### src/rtl/spike_encoder_if.sv
// Sample handshake bundle between the sample source and the spike encoder.
// The master offers packed channel samples and a coding mode; the slave answers with ready.
interface spike_encoder_if #(
    parameter int NUM_CHANNELS = 2,
    parameter int WIDTH_P      = 8
);
    logic [NUM_CHANNELS*WIDTH_P-1:0] data_i;
    logic                            valid_i;
    logic                            mode_i;
    logic                            ready_o;

    modport master (output data_i, output valid_i, output mode_i, input ready_o);
    modport slave  (input data_i, input valid_i, input mode_i, output ready_o);
endinterface

### src/rtl/spike_encoder.sv
// Converts one multi-channel sample into a WINDOW_LEN-step spike train per channel,
// using sigma-delta rate coding (mode 0) or time-to-first-spike latency coding (mode 1).
module spike_encoder #(
    parameter int NUM_CHANNELS = 2,
    parameter int WIDTH_P      = 8,
    parameter int WINDOW_LEN   = 16
) (
    input  logic                    clk_i,
    input  logic                    rst_ni,
    spike_encoder_if.slave          in_if,
    output logic [NUM_CHANNELS-1:0] spike_o,
    output logic                    step_o,
    output logic                    last_o,
    output logic                    busy_o
);
    localparam int TW = $clog2(WINDOW_LEN);
    localparam int PW = WIDTH_P + 16;
    localparam logic [0:0]    S_IDLE   = 1'b0;
    localparam logic [0:0]    S_RUN    = 1'b1;
    localparam logic [TW-1:0] T_LAST   = TW'(WINDOW_LEN - 1);
    localparam logic [PW-1:0] WLEN_EXT = PW'(WINDOW_LEN);

    logic [0:0]                           state_q, state_d;
    logic [TW-1:0]                        t_q, t_d;
    logic [NUM_CHANNELS-1:0][WIDTH_P-1:0] data_q, data_d;
    logic [NUM_CHANNELS-1:0][WIDTH_P-1:0] acc_q, acc_d;
    logic [NUM_CHANNELS-1:0][TW-1:0]      tgt_q, tgt_d;
    logic                                 mode_q, mode_d;
    logic [NUM_CHANNELS-1:0]              spike_q, spike_d;
    logic                                 step_q, step_d;
    logic                                 last_q, last_d;
    logic                                 busy_q, busy_d;

    logic [NUM_CHANNELS-1:0][WIDTH_P:0]   sum_s;
    logic [NUM_CHANNELS-1:0][WIDTH_P-1:0] inv_s;
    logic [NUM_CHANNELS-1:0][PW-1:0]      prod_s;

    assign in_if.ready_o = (state_q == S_IDLE);
    assign spike_o       = spike_q;
    assign step_o        = step_q;
    assign last_o        = last_q;
    assign busy_o        = busy_q;

    // Next-state, per-channel encoding and registered-output decode.
    always_comb begin
        state_d = state_q;
        t_d     = t_q;
        data_d  = data_q;
        acc_d   = acc_q;
        tgt_d   = tgt_q;
        mode_d  = mode_q;
        spike_d = '0;
        step_d  = 1'b0;
        last_d  = 1'b0;
        for (int c = 0; c < NUM_CHANNELS; c++) begin
            sum_s[c]  = {1'b0, acc_q[c]} + {1'b0, data_q[c]};
            inv_s[c]  = ~in_if.data_i[c*WIDTH_P +: WIDTH_P];
            // (2^W-1-d)*WINDOW_LEN at full width; the shifted result is always < WINDOW_LEN
            prod_s[c] = {16'h0000, inv_s[c]} * WLEN_EXT;
        end
        case (state_q)
            S_IDLE: begin
                if (in_if.valid_i) begin
                    state_d = S_RUN;
                    t_d     = '0;
                    mode_d  = in_if.mode_i;
                    for (int c = 0; c < NUM_CHANNELS; c++) begin
                        data_d[c] = in_if.data_i[c*WIDTH_P +: WIDTH_P];
                        acc_d[c]  = '0;
                        tgt_d[c]  = TW'(prod_s[c] >> WIDTH_P);
                    end
                end else begin
                    state_d = S_IDLE;
                end
            end
            S_RUN: begin
                step_d = 1'b1;
                last_d = (t_q == T_LAST);
                for (int c = 0; c < NUM_CHANNELS; c++) begin
                    if (mode_q) begin
                        spike_d[c] = (data_q[c] != '0) && (t_q == tgt_q[c]);
                    end else begin
                        spike_d[c] = sum_s[c][WIDTH_P];
                        acc_d[c]   = sum_s[c][WIDTH_P-1:0];
                    end
                end
                if (t_q == T_LAST) begin
                    state_d = S_IDLE;
                    t_d     = '0;
                end else begin
                    t_d = t_q + TW'(1'b1);
                end
            end
            default: begin
                state_d = S_IDLE;
                t_d     = '0;
            end
        endcase
        busy_d = (state_d == S_RUN) || (state_q == S_RUN);
    end

    // State and output registers; reset aborts any window in flight.
    always_ff @(posedge clk_i or negedge rst_ni) begin
        if (!rst_ni) begin
            state_q <= S_IDLE;
            t_q     <= '0;
            data_q  <= '0;
            acc_q   <= '0;
            tgt_q   <= '0;
            mode_q  <= 1'b0;
            spike_q <= '0;
            step_q  <= 1'b0;
            last_q  <= 1'b0;
            busy_q  <= 1'b0;
        end else begin
            state_q <= state_d;
            t_q     <= t_d;
            data_q  <= data_d;
            acc_q   <= acc_d;
            tgt_q   <= tgt_d;
            mode_q  <= mode_d;
            spike_q <= spike_d;
            step_q  <= step_d;
            last_q  <= last_d;
            busy_q  <= busy_d;
        end
    end
endmodule

### src/flat_wrapper.sv
// flat-port wrapper written by rule: the top's interface ports become plain ports
module spike_encoder_flat 
#(
    parameter int NUM_CHANNELS = 2,
    parameter int WIDTH_P      = 8,
    parameter int WINDOW_LEN   = 16
)
  (clk_i, rst_ni, spike_o, step_o, last_o, busy_o, in_if_data_i, in_if_valid_i, in_if_mode_i, in_if_ready_o);
  spike_encoder_if #(.NUM_CHANNELS(NUM_CHANNELS), .WIDTH_P(WIDTH_P)) in_if_i ();
  input  logic clk_i;
  input  logic rst_ni;
  output logic [NUM_CHANNELS-1:0] spike_o;
  output logic step_o;
  output logic last_o;
  output logic busy_o;
  input wire logic [$bits(in_if_i.data_i)-1:0] in_if_data_i;
  input wire logic [$bits(in_if_i.valid_i)-1:0] in_if_valid_i;
  input wire logic [$bits(in_if_i.mode_i)-1:0] in_if_mode_i;
  output wire logic [$bits(in_if_i.ready_o)-1:0] in_if_ready_o;
  assign in_if_i.data_i = in_if_data_i;
  assign in_if_i.valid_i = in_if_valid_i;
  assign in_if_i.mode_i = in_if_mode_i;
  assign in_if_ready_o = in_if_i.ready_o;
  spike_encoder #(.NUM_CHANNELS(NUM_CHANNELS), .WIDTH_P(WIDTH_P), .WINDOW_LEN(WINDOW_LEN)) u_core (.clk_i(clk_i), .rst_ni(rst_ni), .in_if(in_if_i), .spike_o(spike_o), .step_o(step_o), .last_o(last_o), .busy_o(busy_o));
endmodule
### config.mk
export PLATFORM = asap7
export DESIGN_NAME = spike_encoder_flat
export DESIGN_NICKNAME = d
export VERILOG_FILES = /design/src/rtl/spike_encoder_if.sv /design/src/rtl/spike_encoder.sv /design/src/flat_wrapper.sv
export SDC_FILE = /design/constraint.sdc
export NUM_CORES = 1
export LEC_CHECK = 0
export BUFFER_PORTS_ARGS = -buffer_cell BUFx2_ASAP7_75t_R
export CAP_MARGIN = 20
export CELL_PAD_IN_SITES_DETAIL_PLACEMENT = 1
export CELL_PAD_IN_SITES_GLOBAL_PLACEMENT = 1
export CORE_MARGIN = 1
export CORE_UTILIZATION = 49
export CORNER = BC
export DETAILED_ROUTE_END_ITERATION = 16
export PLACE_DENSITY = 0.85
export SLEW_MARGIN = 25
export SYNTH_ARGS = -nofsm -noshare
export SYNTH_HDL_FRONTEND = slang
export SYNTH_SLANG_ARGS = --single-unit
export TNS_END_PERCENT = 30
### constraint.sdc
# times in ps, capacitances in fF
create_clock -name clk_i -period 280 [get_ports clk_i]
set_input_delay 14 -clock clk_i [delete_from_list [all_inputs] [get_ports clk_i]]
set_output_delay 14 -clock clk_i [all_outputs]
set_load 2 [all_outputs]
* Yosys cells after proc, flatten, opt, wreduce, memory -nomap -nowiden
Cells that the tools add are included.
** Cells by class
- Equal/unequal tests :: 5
- Multiplexer cells :: 15
- Reductions and logical operators :: 7
- Bitwise gates (word level) :: 3
- Add/subtract/negate cells :: 3
** Operator list (number)
- 16-bit case mux with 2 select lines :: 1
- 8-bit by 8-bit adder with 9-bit output :: 2
- 16-bit two-way mux :: 1
- 8-bit two-way mux :: 2
- 8-bit NOT :: 2
- 8-bit nonzero test :: 2
- 4-bit == test :: 2
- 4-bit two-way mux :: 2
- 4-bit case mux with 2 select lines :: 1
- 1-bit two-way mux :: 6
- 4-bit by 1-bit adder with 4-bit output (second input constant) :: 1
- 4-bit == test (second input constant) :: 1
- 2-bit != test (second input constant) :: 2
- 2-bit AND reduction :: 2
- 1-bit logical AND :: 2
- 2-bit two-way mux :: 1
- 1-bit case mux with 2 select lines :: 1
- 1-bit logical OR :: 1
- 1-bit NOT :: 1
** Storage, ports and cells
- Register bits :: 51
- Output and inout port bits :: 6
- Bits of input ports :: 20
- Logic and storage cells :: 46

* Logic depth before layout (Yosys ltp)
Gate-level depths: netlist of the first run.
- Depth in word-level cells :: 4
- Depth in mapped cells :: 9
- Mapped depth without buffers :: 9

* Worst setup path after synthesis of the first run
OpenSTA, ideal clock, no wires.
- Path kind :: register to register
- Start point :: register u_core.data_q[8] (netlist bit)
- End point :: register u_core.acc_q[15] (netlist bit)
- Cell stages (with the launch flop) :: 10
- Required time :: 265.3 ps
- Clock period less this slack :: 257.8 ps
- Path slack :: 22.2 ps
- Buffers on the path :: 0
- Setup time :: 14.7 ps
- Data arrival time :: 243.1 ps
- Cell sequence :: DFFASRHQNx1 OR2x2 FAx1 FAx1 MAJx2 OA221x2 OR2x2 XNOR2x2 AO21x1 OA21x2
** Between the ends
- Word-level cells in the longest chain between the ends :: 3
** RTL lines
- start, declared :: line spike_encoder.sv:25 : logic [NUM_CHANNELS-1:0][WIDTH_P-1:0] data_q, data_d;
- start signal, assigned :: line spike_encoder.sv:118 : data_q <= data_d;
- 8-bit by 8-bit adder with 9-bit output :: line spike_encoder.sv:56 : sum_s[c] = {1'b0, acc_q[c]} + {1'b0, data_q[c]};
- 8-bit two-way mux :: line spike_encoder.sv:80 : if (mode_q) begin
- 16-bit case mux with 2 select lines :: line spike_encoder.sv:61 : case (state_q)
- end signal, assigned :: line spike_encoder.sv:108 : acc_q <= '0;
- end signal, assigned :: line spike_encoder.sv:119 : acc_q <= acc_d;
- end, declared :: line spike_encoder.sv:26 : logic [NUM_CHANNELS-1:0][WIDTH_P-1:0] acc_q, acc_d;
No other way between the ends. The select of a mux whose other input is x is not followed.
A chain may end at the register's enable or synchronous reset.

* Final worst setup path of the first run
- Start point :: register u_core.acc_q[8] (netlist bit)
- End point :: register u_core.acc_q[15] (netlist bit)
** Between the ends
- Word-level cells in the longest chain between the ends :: 3
** RTL lines (line)
- 8-bit by 8-bit adder with 9-bit output :: spike_encoder.sv:56
- 8-bit two-way mux :: spike_encoder.sv:80
- 16-bit case mux with 2 select lines :: spike_encoder.sv:61
No other way between the ends. The select of a mux whose other input is x is not followed.

==> flow_summary.yaml, run 1 <==
status:
  outcome: "finished, violations left"
  violations: "hold timing"
setup_path:
  cp-end-kind: "flip-flop"
  r2r_setup_slack_ps: 17
  path_max_fanout: 3
  cp_slowest_cell: "DFFASRHQNx1"
  path_cells: "OR2x2 -> FAx1 -> FAx1 -> MAJx2 -> OA221x2 -> OR2x2 -> XNOR2x2 -> AO21x1 -> OA21x2"
  worstSetupPathType: "flip-flop to flip-flop"
  crit_path_start_kind: "flip-flop"
  crit_path_max_incr_delay_ps: 54
  crit_buf_inv: 0
  arrival_ps: 294
  worstPathRequired_ps: 310
  cpLargestDelayFamily: "adder cells"
sta:
  max_slew_margin: 0.429
  maxSlewViolCount: 0
  max_freq_mhz: 3800
  finalHoldViolCount: 1
  min_period_over_period: 0.940
  fin_setup_tns_ps: 0
  skew_ps: 5.27
  period_minus_slack_ps: 263
  fin_hold_ws_ps: -0.888
  tightest_slew_ps: 183
  finalSetupViolCount: 0
  rsz0062_at_grt: "no"
clock_tree:
  cts.path.max_buffers: 2
  clkLatencyLatePin_ps: 44
  cts_tree: "done"
  clock-sinks: 51
  root_buffer: "BUFx2"
  h-tree-depth: 2
  clkTransAtPathRegs_ps: 38
  cts_buffers: 5
floorplan:
  rows: 34
  io-pin-count: 26
  start_util: 0.507
  die_w_um: 11.4
  coreArea_um2: 85.8
  dieArea_um2: 130
  die_h_um: 11.4
logic_synthesis:
  synth_cell_types: 42
  synth-seq-area-share: 0.445
  syn_inst: 285
  syn_area_per_cell_um2: 0.153
  synthAdderAreaFrac: 0.0473
  synthesis.area_um2: 43.5
  synthSimpleGateAreaFrac: 0.136
  synth_ff_type: "DFFASRHQNx1"
  ys_seq_elements: 51
  yosysWarningCount: 1
  synth-compound-area-share: 0.224
  synth_xor_area_frac: 0.0788
  synth_comb_area_leader: "compound AO/OA/AOI/OAI gates"
  async_reset_ff_frac: 1.00
power:
  ir_drop_v: 0.00818
  power_density_nw_per_um2: 37400
  power.leakage_nw: 24.9
layout:
  nets: 403
  area_growth_pct: 17.0
  mostFrequentLayoutCells: "BUFx2, DFFASRHQNx1, TIEHIx1"
  diodes: 0
  drive_above_1_share: 0.339
  layout_commonest_cell: "BUFx2"
  fin_cells: 448
drt:
  wl_per_cell_um: 1.90
  dr.pass1.iters: 4
  vias_per_cell: 6.65
  drc_errors: 0
  totalWireLength_um: 853
  drt_iter0_drc: 123
  postRouteAntennaNets: 0
  vias: 2978
placed_design:
  place_inst: 416
  io_buffers: 25
  hpwl_um: 610
  gp_congestion: 0.552
grt:
  grt_pass1_vias: 2899
  grt-ovfl-total: 0
  grt_pass1_wl_mm: 1.37
  grt_max_degree: 52
  track_usage: 0.0806
min_path:
  hp-class: "input port to async pin"
run:
  max-cap-violations: 0
## metrics by stage
stage          utilization  hold slack, ps  worst slack (ps)  instance area [um^2]  total power [mW]
2_1_floorplan            -           -2.90              22.2                  45.7              1.68
3_3_place_gp         0.564            29.0              23.5                  48.4              1.74
3_5_place_dp         0.564            28.9              19.7                  48.4              1.76
4_1_cts              0.592         0.00230              15.7                  50.8              1.91
5_1_grt              0.594           0.199              9.48                  50.9              1.97
6_report             0.594          -0.888              16.8                  50.9              1.91
## path summary, 6_finish.rpt
check | start | end | cells past startpoint
worst max-delay path | u_core.acc_q[8]$_DFFE_PN0P_ | u_core.acc_q[15]$_DFFE_PN0P_ | 9
max in group asynchronous | rst_ni | u_core.data_q[11]$_DFFE_PN0P_ | 2
worst max register to register | u_core.acc_q[8]$_DFFE_PN0P_ | u_core.acc_q[15]$_DFFE_PN0P_ | 9
worst min register to register | u_core.acc_q[10]$_DFFE_PN0P_ | u_core.acc_q[10]$_DFFE_PN0P_ | 1
worst min-delay path | rst_ni | u_core.tgt_q[4]$_DFFE_PN0P_ | 2
min in group clk_i | in_if_data_i[13] | u_core.tgt_q[5]$_DFFE_PN0P_ | 4
## synth_stat cells (2+ instances only)
library cell / n / area, um^2
AND2x2: 8 / 0.700
AND3x1: 18 / 1.57
AND4x1: 3 / 0.306
AND5x1: 2 / 0.233
AO21x1: 32 / 2.80
AO32x1: 3 / 0.350
AOI21x1: 9 / 1.05
BUFx2: 10 / 0.729
BUFx3: 3 / 0.262
BUFx6f: 3 / 0.437
DFFASRHQNx1: 51 / 19.3
FAx1: 3 / 0.612
INVx1: 31 / 1.36
MAJx2: 11 / 1.44
NAND2x1: 7 / 0.612
NOR2x1: 9 / 0.787
OA211x2: 3 / 0.350
OA21x2: 12 / 1.22
OA221x2: 2 / 0.467
OA22x2: 3 / 0.437
OAI21x1: 14 / 1.63
OAI22x1: 2 / 0.292
OR2x2: 4 / 0.350
OR4x1: 6 / 0.612
XNOR2x1: 4 / 0.700
XNOR2x2: 10 / 1.60
XOR2x2: 7 / 1.12
## cells by family (layout without fill, tap and decap cells)
group           Yosys count  in the layout
compound gates           86             86
xor+xnor                 21             21
fa+ha+maj                14             14
buf+inv                  49             94
flops                    51             51
other cells               1             51
simple gates             63             63
## power by group
part           switching, mW  total (mW)  internal [mW]  leakage, nW
clock network         0.0895       0.142         0.0522        0.527
logic                  0.480        1.10          0.618         18.4
registers              0.203       0.667          0.464         5.98
## layer usage
layer | part of all wire | up-vias | wire length [um] | GRT usage
M1 | - | 1102 | - | -
M2 | 0.36 | 1712 | 311 | 0.170
M3 | 0.55 | 136 | 467 | 0.180
M4 | 0.054 | 28 | 46 | 0.0159
M5 | 0.033 | 0 | 28 | 0.0239
M6 | 0 | 0 | 0 | 0
M7 | 0 | - | 0 | 0
## repair_timing
action	4_1_cts	5_1_grt
resized for setup	0	0
setup buffers	0	0
hold buffers	23	2
hold endpoints to repair	25	7
## cell type report
cell class	instances	area [um^2]
sequential	51	19.3
clock inverter	1	0.102
inverter	32	1.41
tap	68	1.98
fill	638	34.9
tie	51	2.23
multi-input combinational	184	21.2
timing repair buffer	55	4.08
clock buffer	6	0.598
## sequential cells by signal, indices dropped and copies added, names as in the netlist
register        cells
u_core.acc_q       16
u_core.busy_o       1
u_core.data_q      16
u_core.last_o       1
u_core.mode_q       1
u_core.spike_o      2
u_core.state_q      1
u_core.step_o       1
u_core.t_q          4
u_core.tgt_q        8
Note: power is estimated with default switching activity, not from simulation.
==> run 2, diff against run 1 <==
--- a/config.mk
+++ b/config.mk
@@ -10,10 +10,10 @@
 export CELL_PAD_IN_SITES_DETAIL_PLACEMENT = 1
 export CELL_PAD_IN_SITES_GLOBAL_PLACEMENT = 1
 export CORE_MARGIN = 1
-export CORE_UTILIZATION = 49
+export CORE_UTILIZATION = 31
 export CORNER = BC
 export DETAILED_ROUTE_END_ITERATION = 16
-export PLACE_DENSITY = 0.85
+export PLACE_DENSITY = 0.6
 export SLEW_MARGIN = 25
 export SYNTH_ARGS = -nofsm -noshare
 export SYNTH_HDL_FRONTEND = slang
==> run 2 against run 1 <==
Net effect:
- flip-flop and latch count unchanged
- power up 0.37%
- critical path type unchanged
- setup slack worse by 0.10 ps
- global-route usage is 2.0 points lower
- hold slack lost 1.5 ps
- cell count up 5.4%
- sequential share of layout area is 0.88 points lower
- the flow still finishes with violations (hold timing)
==> flow_summary.yaml, run 2 (synthesis gave the netlist of run 1 again) <==
min_path:
  hp-class: "input port to async pin"
placed_design:
  hpwl_um: 630
  place_inst: 433
  io_buffers: 25
  gp_congestion: 0.522
drt:
  drc_errors: 0
  wl_per_cell_um: 1.90
  dr.pass1.iters: 2
  postRouteAntennaNets: 0
  vias: 2963
  totalWireLength_um: 896
  drt_iter0_drc: 67
  vias_per_cell: 6.28
setup_path:
  r2r_setup_slack_ps: 17
  cpLargestDelayFamily: "adder cells"
  cp-end-kind: "flip-flop"
  crit_start: "u_core.acc_q[8]$_DFFE_PN0P_"
  r2r-start: "u_core.acc_q[8]$_DFFE_PN0P_"
  cp_num_cells: 9
  crit_buf_inv: 0
  path_max_fanout: 3
  path_cells: "OR2x2 -> FAx1 -> FAx1 -> MAJx2 -> OA221x2 -> OR2x2 -> XNOR2x2 -> AO21x1 -> OA21x2"
  r2r_end: "u_core.acc_q[15]$_DFFE_PN0P_"
  crit_end: "u_core.acc_q[15]$_DFFE_PN0P_"
  crit_path_max_incr_delay_ps: 51
  reg2regPathDepth: 9
  cp_slowest_cell: "DFFASRHQNx1"
  crit_path_start_kind: "flip-flop"
  arrival_ps: 299
  worstSetupPathType: "flip-flop to flip-flop"
  worstPathRequired_ps: 316
sta:
  period_minus_slack_ps: 263
  fin_setup_tns_ps: 0
  tightest_slew_ps: 170
  rsz0062_at_grt: "no"
  skew_ps: 3.78
  max_slew_margin: 0.468
  fin_hold_ws_ps: -2.44
  max_freq_mhz: 3800
  maxSlewViolCount: 0
  finalHoldViolCount: 3
  min_period_over_period: 0.940
  finalSetupViolCount: 0
grt:
  track_usage: 0.0605
  grt_max_degree: 52
  grt_pass1_wl_mm: 1.47
  grt-ovfl-total: 0
  grt_pass1_vias: 2880
floorplan:
  start_util: 0.318
  die_h_um: 13.8
  io-pin-count: 26
  die_w_um: 13.8
  coreArea_um2: 137
  rows: 43
  dieArea_um2: 192
power:
  ir_drop_v: 0.00669
  power.total_mw: 1.91
  power_density_nw_per_um2: 36700
  power.leakage_nw: 25.1
clock_tree:
  cts_resized: 0
  clkTransAtPathRegs_ps: 23
  root_buffer: "BUFx4"
  cts_tree: "done"
  clock-sinks: 51
  h-tree-depth: 2
  clkLatencyLatePin_ps: 47
  cts.path.max_buffers: 2
  cts_buffers: 5
status:
  outcome: "finished, violations left"
  violations: "hold timing"
run:
  max-cap-violations: 0
layout:
  reg_top3: "u_core.acc_q: 16 flops, u_core.data_q: 16 flops, u_core.tgt_q: 8 flops"
  final_util: 0.381
  nets: 408
  layout_commonest_cell: "BUFx2"
  area_growth_pct: 19.8
  drive_above_1_share: 0.350
  mostFrequentLayoutCells: "BUFx2, DFFASRHQNx1, TIEHIx1"
  diodes: 0
  fin_cells: 472
-- run 2: area by class of cell --
class,instances,area [um^2]
repair buffers,60,4.43
clock inverters,3,0.525
inverters,32,1.41
fillers,813,84.6
multi-input cells,184,21.2
flip-flops and latches,51,19.3
clock buffers,5,0.510
well taps,86,2.51
tie cells,51,2.23
-- run 2: per-stage QoR --
stage,worst slack (ps),instance area [um^2]
finish,16.7,52.1
CTS,16.0,51.9
detailed placement,18.1,48.8
floorplan,22.2,45.7
global placement,21.9,48.8
global route,9.09,52.1
-- run 2: report_power, final --
group	internal [mW]	total [mW]	switching (mW)
registers	0.464	0.667	0.203
logic	0.617	1.09	0.470
clock network	0.0531	0.159	0.106
-- run 2: worst min-delay path by stage --
stage	endpoint	slack, ps	cells after the start
final	u_core.acc_q[3]$_DFFE_PN0P_	-2	1
after global routing	u_core.tgt_q[3]$_DFFE_PN0P_	0.4	4
after CTS	u_core.tgt_q[7]$_DFFE_PN0P_	0.2	4
after detailed placement	u_core.mode_q$_DFFE_PN0P_	29	2
after global placement	u_core.mode_q$_DFFE_PN0P_	29	2
after floorplan	u_core.acc_q[0]$_DFFE_PN0P_	-3	0
-- run 2: timing repair --
| action | CTS | global route |
|---|---|---|
| setup buffers | 0 | 0 |
| endpoints found under the setup margin | 0 | 0 |
| hold endpoints to repair | 25 | 4 |
| hold buffers | 28 | 3 |
-- run 2: routing by layer --
layer | wire length (um) | vias up | part of all wire | global-route usage
M4 | 41 | 15 | 0.046 | 0.0163
M2 | 417 | 1737 | 0.47 | 0.149
M6 | 0 | 0 | 0 | 0
M3 | 416 | 98 | 0.46 | 0.113
M7 | 0 | - | 0 | 0
M5 | 21 | 0 | 0.023 | 0.0185
M1 | - | 1113 | - | -
==> run 3, diff against run 2 <==
--- a/config.mk
+++ b/config.mk
@@ -5,15 +5,14 @@
 export SDC_FILE = /design/constraint.sdc
 export NUM_CORES = 1
 export LEC_CHECK = 0
-export BUFFER_PORTS_ARGS = -buffer_cell BUFx2_ASAP7_75t_R
+export BUFFER_PORTS_ARGS = -buffer_cell BUFx4_ASAP7_75t_R
 export CAP_MARGIN = 20
 export CELL_PAD_IN_SITES_DETAIL_PLACEMENT = 1
 export CELL_PAD_IN_SITES_GLOBAL_PLACEMENT = 1
-export CORE_MARGIN = 1
-export CORE_UTILIZATION = 31
+export CORE_UTILIZATION = 49
 export CORNER = BC
 export DETAILED_ROUTE_END_ITERATION = 16
-export PLACE_DENSITY = 0.6
+export PLACE_DENSITY = 0.85
 export SLEW_MARGIN = 25
 export SYNTH_ARGS = -nofsm -noshare
 export SYNTH_HDL_FRONTEND = slang
==> run 3 against run 2 <==
Net effect:
- the run now ends clean
- power down 0.26%
- cell count down 4.7%
- clock skew up 1.6 ps
- maximum frequency down 1.5%
- flip-flop and latch count unchanged
- combinational power about the same
- utilization up 22 points
- largest cell class unchanged
- clock power down 16%
- critical path depth unchanged
- largest power group unchanged
- routed wire length down 3.3%
- die area down 32%
- count of clock-buffer cells in the layout unchanged
==> flow_summary.yaml, run 3 (synthesis gave the netlist of run 1 again) <==
setup_path:
  worstPathRequired_ps: 314
  path_max_fanout: 3
  reg2regPathDepth: 9
  crit_path_start_kind: "flip-flop"
  worstSetupPathType: "flip-flop to flip-flop"
  r2r_setup_slack_ps: 13
  cp-end-kind: "flip-flop"
  arrival_ps: 302
power:
  power.total_mw: 1.91
  power_density_nw_per_um2: 36900
  ir_drop_v: 0.00800
  power.leakage_nw: 25.8
floorplan:
  rows: 34
  start_util: 0.507
  dieArea_um2: 130
  coreArea_um2: 85.8
  io-pin-count: 26
  die_h_um: 11.4
  die_w_um: 11.4
clock_tree:
  clock-sinks: 51
  h-tree-depth: 2
  cts_buffers: 5
  cts_tree: "done"
  postCtsSetupRepairBufs: 0
  clkTransAtPathRegs_ps: 38
  root_buffer: "BUFx2"
  clkLatencyLatePin_ps: 45
  cts.path.max_buffers: 2
grt:
  grtUsagem3: 0.184
  grt.m2_usage: 0.171
  track_usage: 0.0822
  top_usage_layer: "M3"
  grt_pass1_vias: 2845
  grtUsagem4: 0.0147
  grt_pass1_wl_mm: 1.40
  grt-ovfl-total: 0
  grt_max_degree: 52
sta:
  period_minus_slack_ps: 267
  max_freq_mhz: 3740
  fin_setup_tns_ps: 0
  max_slew_margin: 0.482
  finalHoldViolCount: 0
  fin_hold_ws_ps: 4.00
  tightest_slew_ps: 166
  maxSlewViolCount: 0
  rsz0062_at_grt: "no"
  skew_ps: 5.38
  finalSetupViolCount: 0
  min_period_over_period: 0.955
layout:
  fin_cells: 450
  diodes: 0
  drive_above_1_share: 0.343
  mostFrequentLayoutCells: "DFFASRHQNx1, TIEHIx1, AO21x1"
  nets: 404
  reg_top3: "u_core.acc_q: 16 flops, u_core.data_q: 16 flops, u_core.tgt_q: 8 flops"
  area_growth_pct: 18.8
placed_design:
  io_buffers: 25
  place_inst: 416
  hpwl_um: 616
  gp_congestion: 0.567
drt:
  dr.pass1.iters: 4
  vias: 2969
  drt_iter0_drc: 123
  vias_per_cell: 6.60
  drc_errors: 0
  postRouteAntennaNets: 0
  wl_per_cell_um: 1.92
  totalWireLength_um: 866
min_path:
  hp-class: "input port to flip-flop"
  hold_depth: 4
run:
  max-cap-violations: 0
status:
  outcome: "completed"
==> run 3: cell types whose count changed in the layout (fill, tap and decap cells not counted) <==
cell / previous run / this run
CKINVDCx5p33: 1 / 0
BUFx2: 56 / 31
BUFx3: 4 / 5
INVx4: 0 / 1
BUFx4: 5 / 25
==> run 3: per-stage QoR <==
stage | cell area [um^2] | util | worst slack (ps)
after floorplan | 45.7 | - | 22.2
after global placement | 49.1 | 0.573 | 23.2
after detailed placement | 49.1 | 0.573 | 18.8
after CTS | 51.7 | 0.602 | 14.9
after global routing | 51.7 | 0.602 | 5.39
final | 51.7 | 0.602 | 12.5
==> run 3: power by group <==
| part | switching (mW) | total [mW] | leakage (nW) | internal, mW |
|---|---|---|---|---|
| logic | 0.481 | 1.11 | 19.3 | 0.627 |
| registers | 0.202 | 0.666 | 5.98 | 0.464 |
| clock network | 0.0994 | 0.134 | 0.446 | 0.0343 |
| total | 0.783 | 1.91 | 25.8 | 1.12 |
==> run 3: critical path: stages (launching register included) <==
cell         delay [ps]
DFFASRHQNx1          54
OR2x2                23
FAx1                 28
FAx1                 31
MAJx2                29
OA221x2              23
OR2x2                17
XNOR2x2              21
AO21x1               14
OA21x2               15
==> run 3: layout make-up <==
cell class,instances,area [um^2]
timing repair buffer,56,4.88
fill,636,34.1
multi-input combinational,184,21.2
tie,51,2.23
clock buffer,5,0.365
sequential,51,19.3
clock inverter,3,0.292
inverter,32,1.41
tap,68,1.98
==> run 3: final timing paths <==
path / startpoint / end
max: u_core.acc_q[8]$_DFFE_PN0P_ / u_core.acc_q[15]$_DFFE_PN0P_
max in group asynchronous: rst_ni / u_core.mode_q$_DFFE_PN0P_
min: in_if_data_i[14] / u_core.tgt_q[6]$_DFFE_PN0P_
max reg2reg: u_core.acc_q[8]$_DFFE_PN0P_ / u_core.acc_q[15]$_DFFE_PN0P_
min reg2reg: u_core.acc_q[10]$_DFFE_PN0P_ / u_core.acc_q[10]$_DFFE_PN0P_
min in group asynchronous: rst_ni / u_core.busy_o$_DFF_PN0_
==> run 3: what timing repair did <==
| action | 4_1_cts | 5_1_grt |
|---|---|---|
| hold buffers | 26 | 0 |
| hold endpoints to repair | 77 | 0 |
| resized for setup | 0 | 0 |
==> run 3: per-layer routing <==
metal  part of all wire  routed length (um)
M7                    0                   0
M6                    0                   0
M5                0.037                  32
M4                0.047                  41
M3                 0.55                 480
M2                 0.36                 311
